--- src/rtl/cache_ctrl_if.sv ---
// Bus bundle for cache_ctrl: the CPU request channel, the tag/data array
// access channel and the memory word channel.
//
//   slave  modport : the cache controller's view (it consumes CPU requests,
//                    array lookup results and memory responses, and drives
//                    completion, array commands and memory requests).
//   master modport : the environment's view (CPU, tag/data array, memory).
//
// Signal groups:
//   cpu_*  : request/completion handshake with the CPU (cpu_req held until
//            cpu_ready; cpu_ready is a one-cycle pulse with cpu_rdata).
//   arr_*  : array results (hit, hit way, LRU victim info, combinational read
//            word) and array commands (set/way/offset select, word write,
//            tag write with dirty value, LRU touch).
//   mem_*  : one word per mem_ack, writeback (mem_we=1) or refill (mem_we=0).
//   busy   : controller is not idle.
interface cache_ctrl_if #(
  parameter int ADDRESS_WIDTH = 32,
  parameter int DATA_WIDTH    = 32,
  parameter int TAG_WIDTH     = 18,
  parameter int SET_WIDTH     = 8,
  parameter int OFFSET_WIDTH  = 6,
  parameter int WAY           = 4
);
  localparam int WW = (WAY > 1) ? $clog2(WAY) : 1;

  // CPU side
  logic                     cpu_req;
  logic                     cpu_we;
  logic [ADDRESS_WIDTH-1:0] cpu_addr;
  logic [DATA_WIDTH-1:0]    cpu_wdata;
  logic                     cpu_ready;
  logic [DATA_WIDTH-1:0]    cpu_rdata;
  logic                     busy;

  // Tag/data array side
  logic                     arr_hit;
  logic [WW-1:0]            arr_hit_way;
  logic [WW-1:0]            arr_victim_way;
  logic                     arr_victim_dirty;
  logic [TAG_WIDTH-1:0]     arr_victim_tag;
  logic [DATA_WIDTH-1:0]    arr_rdata;
  logic [SET_WIDTH-1:0]     arr_set;
  logic [WW-1:0]            arr_way;
  logic [OFFSET_WIDTH-1:0]  arr_offset;
  logic [DATA_WIDTH-1:0]    arr_wdata;
  logic                     arr_data_we;
  logic                     arr_tag_we;
  logic                     arr_dirty_val;
  logic                     arr_lru_touch;

  // Memory side
  logic                     mem_req;
  logic                     mem_we;
  logic [ADDRESS_WIDTH-1:0] mem_addr;
  logic [DATA_WIDTH-1:0]    mem_wdata;
  logic                     mem_ack;
  logic [DATA_WIDTH-1:0]    mem_rdata;

  modport slave (
    input  cpu_req, cpu_we, cpu_addr, cpu_wdata,
    input  arr_hit, arr_hit_way, arr_victim_way, arr_victim_dirty,
    input  arr_victim_tag, arr_rdata,
    input  mem_ack, mem_rdata,
    output cpu_ready, cpu_rdata, busy,
    output arr_set, arr_way, arr_offset, arr_wdata, arr_data_we,
    output arr_tag_we, arr_dirty_val, arr_lru_touch,
    output mem_req, mem_we, mem_addr, mem_wdata
  );

  modport master (
    output cpu_req, cpu_we, cpu_addr, cpu_wdata,
    output arr_hit, arr_hit_way, arr_victim_way, arr_victim_dirty,
    output arr_victim_tag, arr_rdata,
    output mem_ack, mem_rdata,
    input  cpu_ready, cpu_rdata, busy,
    input  arr_set, arr_way, arr_offset, arr_wdata, arr_data_we,
    input  arr_tag_we, arr_dirty_val, arr_lru_touch,
    input  mem_req, mem_we, mem_addr, mem_wdata
  );
endinterface

--- src/rtl/cache_ctrl.sv ---
// cache_ctrl: control FSM for a set-associative write-back, write-allocate
// cache with an external tag/data/LRU array and a word-serial memory port.
//
// Ports:
//   clk      : rising-edge clock
//   reset_n  : asynchronous active-low reset; forces IDLE and zeroes every
//              output and internal latch immediately (an in-flight burst is
//              abandoned with no further array writes)
//   bus      : cache_ctrl_if.slave (CPU, array and memory channels)
//
// Flow: IDLE accepts a request and latches it; LOOKUP either completes a hit
// or records the LRU victim; WRITEBACK streams a dirty victim block to memory
// word by word; REFILL streams the new block in word by word and then returns
// to LOOKUP so that the retry completes as an ordinary hit.
module cache_ctrl #(
  parameter int ADDRESS_WIDTH = 32,
  parameter int DATA_WIDTH    = 32,
  parameter int TAG_WIDTH     = 18,
  parameter int SET_WIDTH     = 8,
  parameter int OFFSET_WIDTH  = 6,
  parameter int WAY           = 4
) (
  input  logic         clk,
  input  logic         reset_n,
  cache_ctrl_if.slave  bus
);
  localparam int WW = (WAY > 1) ? $clog2(WAY) : 1;
  localparam logic [OFFSET_WIDTH-1:0] LAST_WORD = '1;

  typedef enum logic [1:0] {IDLE, LOOKUP, WRITEBACK, REFILL} state_t;

  state_t                  state;
  logic                    req_we;
  logic [TAG_WIDTH-1:0]    req_tag;
  logic [SET_WIDTH-1:0]    req_set;
  logic [OFFSET_WIDTH-1:0] req_offset;
  logic [DATA_WIDTH-1:0]   req_wdata;
  logic [WW-1:0]           victim_way;
  logic [TAG_WIDTH-1:0]    victim_tag;
  logic [OFFSET_WIDTH-1:0] cnt;
  logic                    ready;
  logic [DATA_WIDTH-1:0]   rdata;

  logic last_word;
  assign last_word = (cnt == LAST_WORD);

  always_ff @(posedge clk or negedge reset_n) begin
    if (!reset_n) begin
      state      <= IDLE;
      req_we     <= 1'b0;
      req_tag    <= '0;
      req_set    <= '0;
      req_offset <= '0;
      req_wdata  <= '0;
      victim_way <= '0;
      victim_tag <= '0;
      cnt        <= '0;
      ready      <= 1'b0;
      rdata      <= '0;
    end else begin
      ready <= 1'b0;
      case (state)
        IDLE: begin
          // A request still asserted while cpu_ready is showing belongs to
          // the transaction just completed, so it must not start a new one.
          if (bus.cpu_req && !ready) begin
            req_we     <= bus.cpu_we;
            req_tag    <= bus.cpu_addr[ADDRESS_WIDTH-1 -: TAG_WIDTH];
            req_set    <= bus.cpu_addr[OFFSET_WIDTH +: SET_WIDTH];
            req_offset <= bus.cpu_addr[OFFSET_WIDTH-1:0];
            req_wdata  <= bus.cpu_wdata;
            state      <= LOOKUP;
          end
        end
        LOOKUP: begin
          if (bus.arr_hit) begin
            if (!req_we) rdata <= bus.arr_rdata;
            ready <= 1'b1;
            state <= IDLE;
          end else begin
            victim_way <= bus.arr_victim_way;
            victim_tag <= bus.arr_victim_tag;
            cnt        <= '0;
            state      <= bus.arr_victim_dirty ? WRITEBACK : REFILL;
          end
        end
        WRITEBACK: begin
          // cnt wraps to zero on the final word, ready for the refill burst.
          if (bus.mem_ack) begin
            cnt <= cnt + 1'b1;
            if (last_word) state <= REFILL;
          end
        end
        REFILL: begin
          if (bus.mem_ack) begin
            cnt <= cnt + 1'b1;
            if (last_word) state <= LOOKUP;
          end
        end
        default: state <= IDLE;
      endcase
    end
  end

  assign bus.cpu_ready = ready;
  assign bus.cpu_rdata = rdata;
  assign bus.busy      = (state != IDLE);

  // Array and memory commands are decoded from the state so that array
  // writes land in the same cycle as the hit or mem_ack that causes them,
  // and memory requests hold steady until acknowledged (they depend only
  // on state and cnt, which change only on mem_ack).
  always_comb begin
    bus.arr_set       = req_set;
    bus.arr_way       = '0;
    bus.arr_offset    = '0;
    bus.arr_wdata     = '0;
    bus.arr_data_we   = 1'b0;
    bus.arr_tag_we    = 1'b0;
    bus.arr_dirty_val = 1'b0;
    bus.arr_lru_touch = 1'b0;
    bus.mem_req       = 1'b0;
    bus.mem_we        = 1'b0;
    bus.mem_addr      = '0;
    bus.mem_wdata     = '0;
    case (state)
      IDLE: ;
      LOOKUP: begin
        bus.arr_way    = bus.arr_hit_way;
        bus.arr_offset = req_offset;
        if (bus.arr_hit) begin
          bus.arr_lru_touch = 1'b1;
          if (req_we) begin
            bus.arr_data_we   = 1'b1;
            bus.arr_wdata     = req_wdata;
            bus.arr_tag_we    = 1'b1;
            bus.arr_dirty_val = 1'b1;
          end
        end
      end
      WRITEBACK: begin
        bus.mem_req    = 1'b1;
        bus.mem_we     = 1'b1;
        bus.mem_addr   = {victim_tag, req_set, cnt};
        bus.arr_way    = victim_way;
        bus.arr_offset = cnt;
        bus.mem_wdata  = bus.arr_rdata;
      end
      REFILL: begin
        bus.mem_req    = 1'b1;
        bus.mem_addr   = {req_tag, req_set, cnt};
        bus.arr_way    = victim_way;
        bus.arr_offset = cnt;
        if (bus.mem_ack) begin
          bus.arr_data_we = 1'b1;
          bus.arr_wdata   = bus.mem_rdata;
          // Installing the tag on the last word makes the retry lookup hit.
          if (last_word) bus.arr_tag_we = 1'b1;
        end
      end
    endcase
  end
endmodule

--- src/flat_wrapper.sv ---
// flat-port wrapper written by rule: the top's interface ports become plain ports
module cache_ctrl_flat 
#(
  parameter int ADDRESS_WIDTH = 32,
  parameter int DATA_WIDTH    = 32,
  parameter int TAG_WIDTH     = 18,
  parameter int SET_WIDTH     = 8,
  parameter int OFFSET_WIDTH  = 6,
  parameter int WAY           = 4
)
  (clk, reset_n, bus_cpu_req, bus_cpu_we, bus_cpu_addr, bus_cpu_wdata, bus_arr_hit, bus_arr_hit_way, bus_arr_victim_way, bus_arr_victim_dirty, bus_arr_victim_tag, bus_arr_rdata, bus_mem_ack, bus_mem_rdata, bus_cpu_ready, bus_cpu_rdata, bus_busy, bus_arr_set, bus_arr_way, bus_arr_offset, bus_arr_wdata, bus_arr_data_we, bus_arr_tag_we, bus_arr_dirty_val, bus_arr_lru_touch, bus_mem_req, bus_mem_we, bus_mem_addr, bus_mem_wdata);
  cache_ctrl_if #(.ADDRESS_WIDTH(ADDRESS_WIDTH), .DATA_WIDTH(DATA_WIDTH), .TAG_WIDTH(TAG_WIDTH), .SET_WIDTH(SET_WIDTH), .OFFSET_WIDTH(OFFSET_WIDTH), .WAY(WAY)) bus_i ();
  input  logic clk;
  input  logic reset_n;
  input wire logic [$bits(bus_i.cpu_req)-1:0] bus_cpu_req;
  input wire logic [$bits(bus_i.cpu_we)-1:0] bus_cpu_we;
  input wire logic [$bits(bus_i.cpu_addr)-1:0] bus_cpu_addr;
  input wire logic [$bits(bus_i.cpu_wdata)-1:0] bus_cpu_wdata;
  input wire logic [$bits(bus_i.arr_hit)-1:0] bus_arr_hit;
  input wire logic [$bits(bus_i.arr_hit_way)-1:0] bus_arr_hit_way;
  input wire logic [$bits(bus_i.arr_victim_way)-1:0] bus_arr_victim_way;
  input wire logic [$bits(bus_i.arr_victim_dirty)-1:0] bus_arr_victim_dirty;
  input wire logic [$bits(bus_i.arr_victim_tag)-1:0] bus_arr_victim_tag;
  input wire logic [$bits(bus_i.arr_rdata)-1:0] bus_arr_rdata;
  input wire logic [$bits(bus_i.mem_ack)-1:0] bus_mem_ack;
  input wire logic [$bits(bus_i.mem_rdata)-1:0] bus_mem_rdata;
  output wire logic [$bits(bus_i.cpu_ready)-1:0] bus_cpu_ready;
  output wire logic [$bits(bus_i.cpu_rdata)-1:0] bus_cpu_rdata;
  output wire logic [$bits(bus_i.busy)-1:0] bus_busy;
  output wire logic [$bits(bus_i.arr_set)-1:0] bus_arr_set;
  output wire logic [$bits(bus_i.arr_way)-1:0] bus_arr_way;
  output wire logic [$bits(bus_i.arr_offset)-1:0] bus_arr_offset;
  output wire logic [$bits(bus_i.arr_wdata)-1:0] bus_arr_wdata;
  output wire logic [$bits(bus_i.arr_data_we)-1:0] bus_arr_data_we;
  output wire logic [$bits(bus_i.arr_tag_we)-1:0] bus_arr_tag_we;
  output wire logic [$bits(bus_i.arr_dirty_val)-1:0] bus_arr_dirty_val;
  output wire logic [$bits(bus_i.arr_lru_touch)-1:0] bus_arr_lru_touch;
  output wire logic [$bits(bus_i.mem_req)-1:0] bus_mem_req;
  output wire logic [$bits(bus_i.mem_we)-1:0] bus_mem_we;
  output wire logic [$bits(bus_i.mem_addr)-1:0] bus_mem_addr;
  output wire logic [$bits(bus_i.mem_wdata)-1:0] bus_mem_wdata;
  assign bus_i.cpu_req = bus_cpu_req;
  assign bus_i.cpu_we = bus_cpu_we;
  assign bus_i.cpu_addr = bus_cpu_addr;
  assign bus_i.cpu_wdata = bus_cpu_wdata;
  assign bus_i.arr_hit = bus_arr_hit;
  assign bus_i.arr_hit_way = bus_arr_hit_way;
  assign bus_i.arr_victim_way = bus_arr_victim_way;
  assign bus_i.arr_victim_dirty = bus_arr_victim_dirty;
  assign bus_i.arr_victim_tag = bus_arr_victim_tag;
  assign bus_i.arr_rdata = bus_arr_rdata;
  assign bus_i.mem_ack = bus_mem_ack;
  assign bus_i.mem_rdata = bus_mem_rdata;
  assign bus_cpu_ready = bus_i.cpu_ready;
  assign bus_cpu_rdata = bus_i.cpu_rdata;
  assign bus_busy = bus_i.busy;
  assign bus_arr_set = bus_i.arr_set;
  assign bus_arr_way = bus_i.arr_way;
  assign bus_arr_offset = bus_i.arr_offset;
  assign bus_arr_wdata = bus_i.arr_wdata;
  assign bus_arr_data_we = bus_i.arr_data_we;
  assign bus_arr_tag_we = bus_i.arr_tag_we;
  assign bus_arr_dirty_val = bus_i.arr_dirty_val;
  assign bus_arr_lru_touch = bus_i.arr_lru_touch;
  assign bus_mem_req = bus_i.mem_req;
  assign bus_mem_we = bus_i.mem_we;
  assign bus_mem_addr = bus_i.mem_addr;
  assign bus_mem_wdata = bus_i.mem_wdata;
  cache_ctrl #(.ADDRESS_WIDTH(ADDRESS_WIDTH), .DATA_WIDTH(DATA_WIDTH), .TAG_WIDTH(TAG_WIDTH), .SET_WIDTH(SET_WIDTH), .OFFSET_WIDTH(OFFSET_WIDTH), .WAY(WAY)) u_core (.clk(clk), .reset_n(reset_n), .bus(bus_i));
endmodule
--- config.mk ---
export PLATFORM = ihp-sg13g2
export DESIGN_NAME = cache_ctrl_flat
export DESIGN_NICKNAME = d
export VERILOG_FILES = /design/src/rtl/cache_ctrl_if.sv /design/src/rtl/cache_ctrl.sv /design/src/flat_wrapper.sv
export SDC_FILE = /design/constraint.sdc
export NUM_CORES = 1
export LEC_CHECK = 0
export ABC_AREA = 0
export BUFFER_PORTS_ARGS = -buffer_cell sg13g2_buf_2
export CORE_MARGIN = 20
export CORE_UTILIZATION = 40
export DETAILED_ROUTE_END_ITERATION = 10
export GPL_TIMING_DRIVEN = 1
export PLACE_DENSITY = 0.7
export SLEW_MARGIN = 20
export SYNTH_ARGS = -nofsm -noshare
export SYNTH_HDL_FRONTEND = slang
export SYNTH_SLANG_ARGS = --single-unit
--- constraint.sdc ---
create_clock -name clk -period 3.35 [get_ports clk]
set_input_delay 0.1675 -clock clk [delete_from_list [all_inputs] [get_ports clk]]
set_output_delay 0.1675 -clock clk [all_outputs]
set_load 0.01 [all_outputs]
==> results of run 1 <==
[per-stage QoR]
stage	instances	cell area, um2
after global routing	1038	17040
after floorplan	541	10860
after CTS	1033	16960
final	1038	17040
after global placement	873	13670
after detailed placement	873	13670
[cell usage after synthesis]
cell	instances
dfrbpq_1	126
xor2_1	2
inv_4	1
and4_1	1
buf_4	8
nor4_2	1
a22oi_1	3
a21oi_1	26
nor2_1	3
or2_1	2
buf_8	6
nor3_1	1
and3_1	2
inv_1	45
nand2b_1	1
and2_1	47
buf_2	6
buf_1	18
a21o_1	2
nand4_1	3
nor2b_1	2
nand2_1	73
nand3_1	5
or3_1	1
o21ai_1	38
mux2_1	118
[kinds of logic after synthesis]
group	count (synthesis)	synth area share (%)
AND/OR/NAND/NOR	142	10.91
AO/OA/AOI/OAI	69	5.877
buffers and inverters	84	6.430
multiplexers	118	19.71
flip-flops	126	56.81
XOR/XNOR	2	0.2672
[state kept, by name, summed over array words and instances (netlist names), 2 cells and up]
signal                flops
u_core.req_tag           18
u_core.req_wdata         32
u_core.req_offset         6
u_core.bus.arr_set        8
u_core.victim_way         2
u_core.victim_tag        18
u_core.cnt                6
u_core.state              2
u_core.bus.cpu_rdata     32
[worst max-delay path by stage]
stage                     from                       end  slack, ns  cells past startpoint
2_1_floorplan  u_core.state[1]  u_core.bus.cpu_rdata[10]       2.30                      4
3_3_place_gp   u_core.state[0]          bus_arr_wdata[6]       1.73                      8
3_5_place_dp   u_core.state[0]          bus_arr_wdata[4]       1.62                      8
4_1_cts        u_core.state[0]          bus_arr_wdata[4]       1.22                      8
5_1_grt        u_core.state[0]         bus_arr_wdata[10]       1.01                      8
6_report       u_core.state[0]         bus_arr_wdata[10]       1.23                      8
[worst reg2reg max path, stage delays in order, from the launching register on]
cell,delay [ns]
dfrbpq_1,0.27
nor2b_1,0.29
and2_1,0.30
buf_1,0.24
buf_1,0.26
mux2_1,0.21
[power by group through the flow]
stage	Combinational [mW]	Sequential (mW)	Clock, mW
6_report	1.96	3.30	1.98
5_1_grt	2.14	3.36	2.08
4_1_cts	1.96	3.30	1.99
3_5_place_dp	1.87	3.31	0
3_3_place_gp	1.85	3.31	0
2_1_floorplan	1.02	3.28	0
[per-layer routing]
metal   share of wire [%]  track usage [%]
Metal5                  0                0
Metal4                1.8           0.1580
Metal3                 43            14.72
Metal2                 55            24.26
[repair_timing]
item,in CTS,in global routing
hold buffers,109,5
setup buffers,0,0
hold endpoints to repair,109,5
[layout make-up]
class / count / area [um2] / area share (%)
sequential: 126 / 6173 / 36.21
timing repair buffer: 484 / 5108 / 29.97
multi-input combinational: 331 / 3993 / 23.43
clock buffer: 49 / 1504 / 8.825
inverter: 46 / 255.8 / 1.501
clock inverter: 2 / 10.89 / 0.06387
==> metrics.txt, run 1 <==
status=complete, but fails checks; failing checks=max-fanout violations; fmax=472.7 MHz; final setup vio count=0; crit start category=flip-flop; Die Width=204.8 um; critical path arrival=1.95 ns; endpoint class of the critical path=output port; Max IR drop VDD=between 5 and 6 mV; antenna-violating nets left=0; fin nets=1195; Gate power share=approximately 27%; TritonRoute pass-1 iters=4; diode count=0; Clock Tree Root=buf_8; Static Leak=751.4 nW; slowest stage cell on the critical path=nor2b_1; Clock Skew=0.003409 ns; Top-Level Pins=a little over 300; Worst R2R Start=u_core.state[0]; starting density of the core=41.57%; fin crit share=63.15%; total chip power=7.240 mW; Metal4 WL post-DR=approximately 540 um; clk slew on worst S/H paths=0.02 ns; CP top delay family=buffers and inverters; routed len/inst=29.93 um; DP Wirelength=about 23000 um; Buf+Inv Stages, Crit Path=5; commonest non-fill, non-tap cells in the layout=buf_2, dfrbpq_1, mux2_1; R2R depth=5; Hold WC Path Type=in -> reg; FF-to-FF setup slack=1.66 ns; hold path start=bus_arr_rdata[8]; cts bufs inserted=49; Yosys cell types=26; full die area=41950 um2; vias in the first global route=5931; clock power share=27.3%; sw frac=24.09%; max-fanout violation count=1; Hold Crit Endpoint=u_core.bus.cpu_rdata[8]; WHS Path Cells=2; Port-buffer cells=308; Final WS setup=1.235 ns; num tapcells=0; most common cell after layout, fill and taps aside=buf_2; initial antenna violation count=0; cell mode on critical path=buf_1; proportion of layout cells with a drive suffix above 1=34.68%; NetSw=1.744 mW; hold_ws=~0.022 ns; Worst Tran Pin Value=approximately 0.46 ns; Die Y=slightly above 200 um; critical path class=reg -> out; Final Max Slew Viols=0; final WL=31070 um; reg2reg end=u_core.victim_tag[4]; Synthesized Nets=698; Post-Place Setup Slack=about 1.6 ns; Layout area overhead=56.88%; DRC Markers=0; largest net degree at the start of global routing=17; number of vias per cell=about 5.4; Synth top area share=56.81%; Rows=42; TritonCTS clock tree=built; Final Hold Fails=0; RSZ-0062 raised after global routing=false; Power per Cell Area=424.8 nW/um2; clock latency on the worst-skew pair=0.37 ns; leading area contributor after synthesis=dfrbpq_1; MaxCap Viol Count=0; clock sinks=126; Critical Path Max Stage Delay=slightly below 0.3 ns; Max-slew headroom=around 81%; critical path cell sequence=nor2b_1 > nand3_1 > buf_1 > buf_1 > buf_1 > buf_1 > o21ai_1 > buf_2; All-Layer GR Usage=9.515%; Core Util, Final=between 60% and 70%; first-pass GRT wire length=44600 um; Setup TNS Final=0 ns; Avg Inst Size Synth=20.08 um2; Crit Path Max Fanout=8; crit path time final=2.115 ns; Filler cells=1168; synthesized flop and latch total=126; initial drt markers=201; Syn Inst Count=541; Core ar.=around 26000 um2; top post-synthesis cells by area=dfrbpq_1, mux2_1, nand2_1; GP Congestion=0.5994; H-tree Lvls=5; global route overflow=0; synthesized cell area=around 11000 um2; Via Count=5600; P_int=5.496 mW; Metal2 wire length=about 17000 um; Seq/Total Area, Yosys=around 57%; register share of total power=45.6%; Ys Warns=1; Metal3 WL=13520 um; CTS resizes=0; Max clock buf depth=3; worst endpoint required time=around 3.2 ns
(Power assumes the default switching activity.)
==> inputs of run 2 (changes only) <==
--- a/config.mk
+++ b/config.mk
@@ -11,7 +11,7 @@
 export CORE_UTILIZATION = 40
 export DETAILED_ROUTE_END_ITERATION = 10
 export GPL_TIMING_DRIVEN = 1
-export PLACE_DENSITY = 0.7
+export PLACE_DENSITY = 0.73
 export SLEW_MARGIN = 20
 export SYNTH_ARGS = -nofsm -noshare
 export SYNTH_HDL_FRONTEND = slang
==> constraint.sdc (replaced) <==
create_clock -name clk -period 1.8 [get_ports clk]
set_input_delay 0.09 -clock clk [delete_from_list [all_inputs] [get_ports clk]]
set_output_delay 0.09 -clock clk [all_outputs]
set_load 0.01 [all_outputs]
==> run 2 against run 1 <==
Count of clock-buffer cells in the layout unchanged. Critical endpoint is now bus_arr_wdata[5]. Core utilization increased by 0.88 points. The run still ends with max-fanout violations unresolved. Sequential power rose by 87%. Sequential cell count unchanged. Critical path depth fell by 2. Setup slack lost 1.1 ns. Wire length is 6.8% higher. Worst hold slack lost 0.0064 ns. Total power grew 88%.
==> metrics.txt, run 2 (synthesis results as in run 1) <==
fin crit share=91.71%; Final Hold Fails=0 (unchanged); max-fanout violation count=1 (unchanged); Port-buffer cells=308 (unchanged); hold_ws=0.01545 ns (-0.006429 ns); initial drt markers=295 (+47%); Metal4 WL post-DR=930 um (+71%); cts bufs inserted=49 (unchanged); FF-to-FF setup slack=0.41 ns (-1.25 ns); Clock Skew=0.004934 ns (+0.001526 ns); Final Max Slew Viols=0 (unchanged); Levels on crit path=6 (-2); reg2reg end=u_core.bus.cpu_rdata[9]; Setup crit end=bus_arr_wdata[5]; CP startpoint=u_core.state[0]; Metal2 wire length=18470 um (+8.6%); initial antenna violation count=0 (unchanged); RSZ-0062 raised after global routing=false; first-pass GRT wire length=47800 um (+7.2%); crit start category=flip-flop; Metal3 WL=13750 um (+1.7%); fmax=between 600 and 700 MHz; num tapcells=0 (unchanged); critical path cell sequence=nor2b_2 > nand3_1 > buf_4 > buf_1 > o21ai_1 > buf_2; Buf+Inv Stages, Crit Path=3 (-2); clk slew on worst S/H paths=0.02 ns (about the same); Clock Tree Root=buf_8; GP Congestion=0.6028 (+0.57%); final setup vio count=0 (unchanged); final WL=33180 um (+6.8%); Static Leak=742.8 nW (-1.1%); commonest non-fill, non-tap cells in the layout=buf_2, dfrbpq_1, dlygate4sd3_1; Hold WC Path Type=in -> reg; Via Count=5892 (+5.2%); TritonRoute pass-1 iters=7 (+3); routed len/inst=31.57 um (+5.5%); status=complete, but fails checks; Max clock buf depth=3 (unchanged); MaxCap Viol Count=0 (unchanged); All-Layer GR Usage=10.19% (+0.68 points); most common cell after layout, fill and taps aside=buf_2; critical path class=reg -> out; crit path time final=1.651 ns; DRC Markers=0 (unchanged); failing checks=max-fanout violations; Setup TNS Final=0 ns (unchanged); Die Width=204.8 um (unchanged); R2R depth=4 (-1); vias in the first global route=6145 (+3.6%); Top-Level Pins=309 (unchanged); Power per Cell Area=789.9 nW/um2 (+86%); number of vias per cell=5.606 (+3.9%); critical path arrival=1.56 ns (-0.39 ns); Worst Tran Pin Value=0.5139 ns (+0.04889 ns); CP top delay family=buffers and inverters; diode count=0 (unchanged); full die area=41950 um2 (unchanged); Die Y=204.8 um (unchanged); largest net degree at the start of global routing=17 (unchanged); worst endpoint required time=1.71 ns (-1.47 ns); TritonCTS clock tree=built; proportion of layout cells with a drive suffix above 1=35.49% (+0.81 points); starting density of the core=41.57% (unchanged); H-tree Lvls=5 (unchanged); Core ar.=26140 um2 (unchanged); clock latency on the worst-skew pair=0.37 ns (about the same); slowest stage cell on the critical path=dfrbpq_1; antenna-violating nets left=0 (unchanged); DP Wirelength=22910 um (+1.7%); endpoint class of the critical path=output port; Rows=42 (unchanged); Worst R2R Start=u_core.state[0]; Layout area overhead=59.00%; Max IR drop VDD=17.61 mV (+210%); fin nets=1208 (+1.1%); Core Util, Final=66.09% (+0.88 points); Critical Path Max Stage Delay=0.27 ns (-0.02 ns); Crit Path Max Fanout=8 (unchanged); global route overflow=0 (unchanged); clock sinks=126 (unchanged); Max-slew headroom=79.51% (-2.0 points)
[run 2: metal layers]
layer	share of wire, %	GRT usage [%]
Metal5	0.072	0
Metal2	56	27.26
Metal4	2.8	0.1685
Metal3	41	14.79
[run 2: how the worst min path moves through the flow]
stage / startpoint / to / slack (ns) / depth (start not counted)
3_3_place_gp: bus_arr_victim_way[0] / u_core.victim_way[0] / 0.28 / 2
2_1_floorplan: reset_n / u_core.bus.arr_set[0] / 0.19 / 0
6_report: bus_mem_ack / u_core.cnt[1] / 0.02 / 4
3_5_place_dp: bus_arr_victim_tag[0] / u_core.victim_tag[0] / 0.28 / 2
5_1_grt: bus_mem_ack / u_core.cnt[1] / 0.02 / 4
4_1_cts: bus_mem_ack / u_core.cnt[1] / 0.007 / 4
[run 2: report_power, final]
part	switching, mW	total, mW	internal [mW]
clock	1.06	3.69	2.63
sequential	0.519	6.17	5.65
combinational	1.79	3.78	1.99
[run 2: per-stage QoR]
stage	total power, mW	std cells	instance area, um2	setup WS, ns
after floorplan	8.006	541	10860	0.7451
after global placement	9.629	878	13770	0.4001
after detailed placement	9.670	878	13770	0.3376
after CTS	13.57	1049	17250	0.01739
after global routing	14.23	1051	17270	0.02048
final	13.64	1051	17270	0.1492
[run 2: area by class of cell]
class	count	area [um2]
repair buffers	497	5331
inverters	46	255.8
flip-flops and latches	126	6173
multi-input cells	331	4001
clock buffers	49	1504
fillers	1153	8863
clock inverters	2	10.89
[run 2: worst register-to-register path, delay by kind of cell, from the launching register on]
| family | cells | stage delay [ns] |
|---|---|---|
| and+or+nand+nor | 1 | 0.45 |
| buffers and inverters | 2 | 0.34 |
| muxes | 1 | 0.20 |
| DFF | 1 | 0.27 |
[run 2: what timing repair did]
item / in CTS / in global routing
hold buffers: 120 / 0
endpoints found under the setup margin: 0 / 36
gates resized for setup: 0 / 4
endpoints found under the hold margin: 120 / 0
setup buffers: 0 / 2
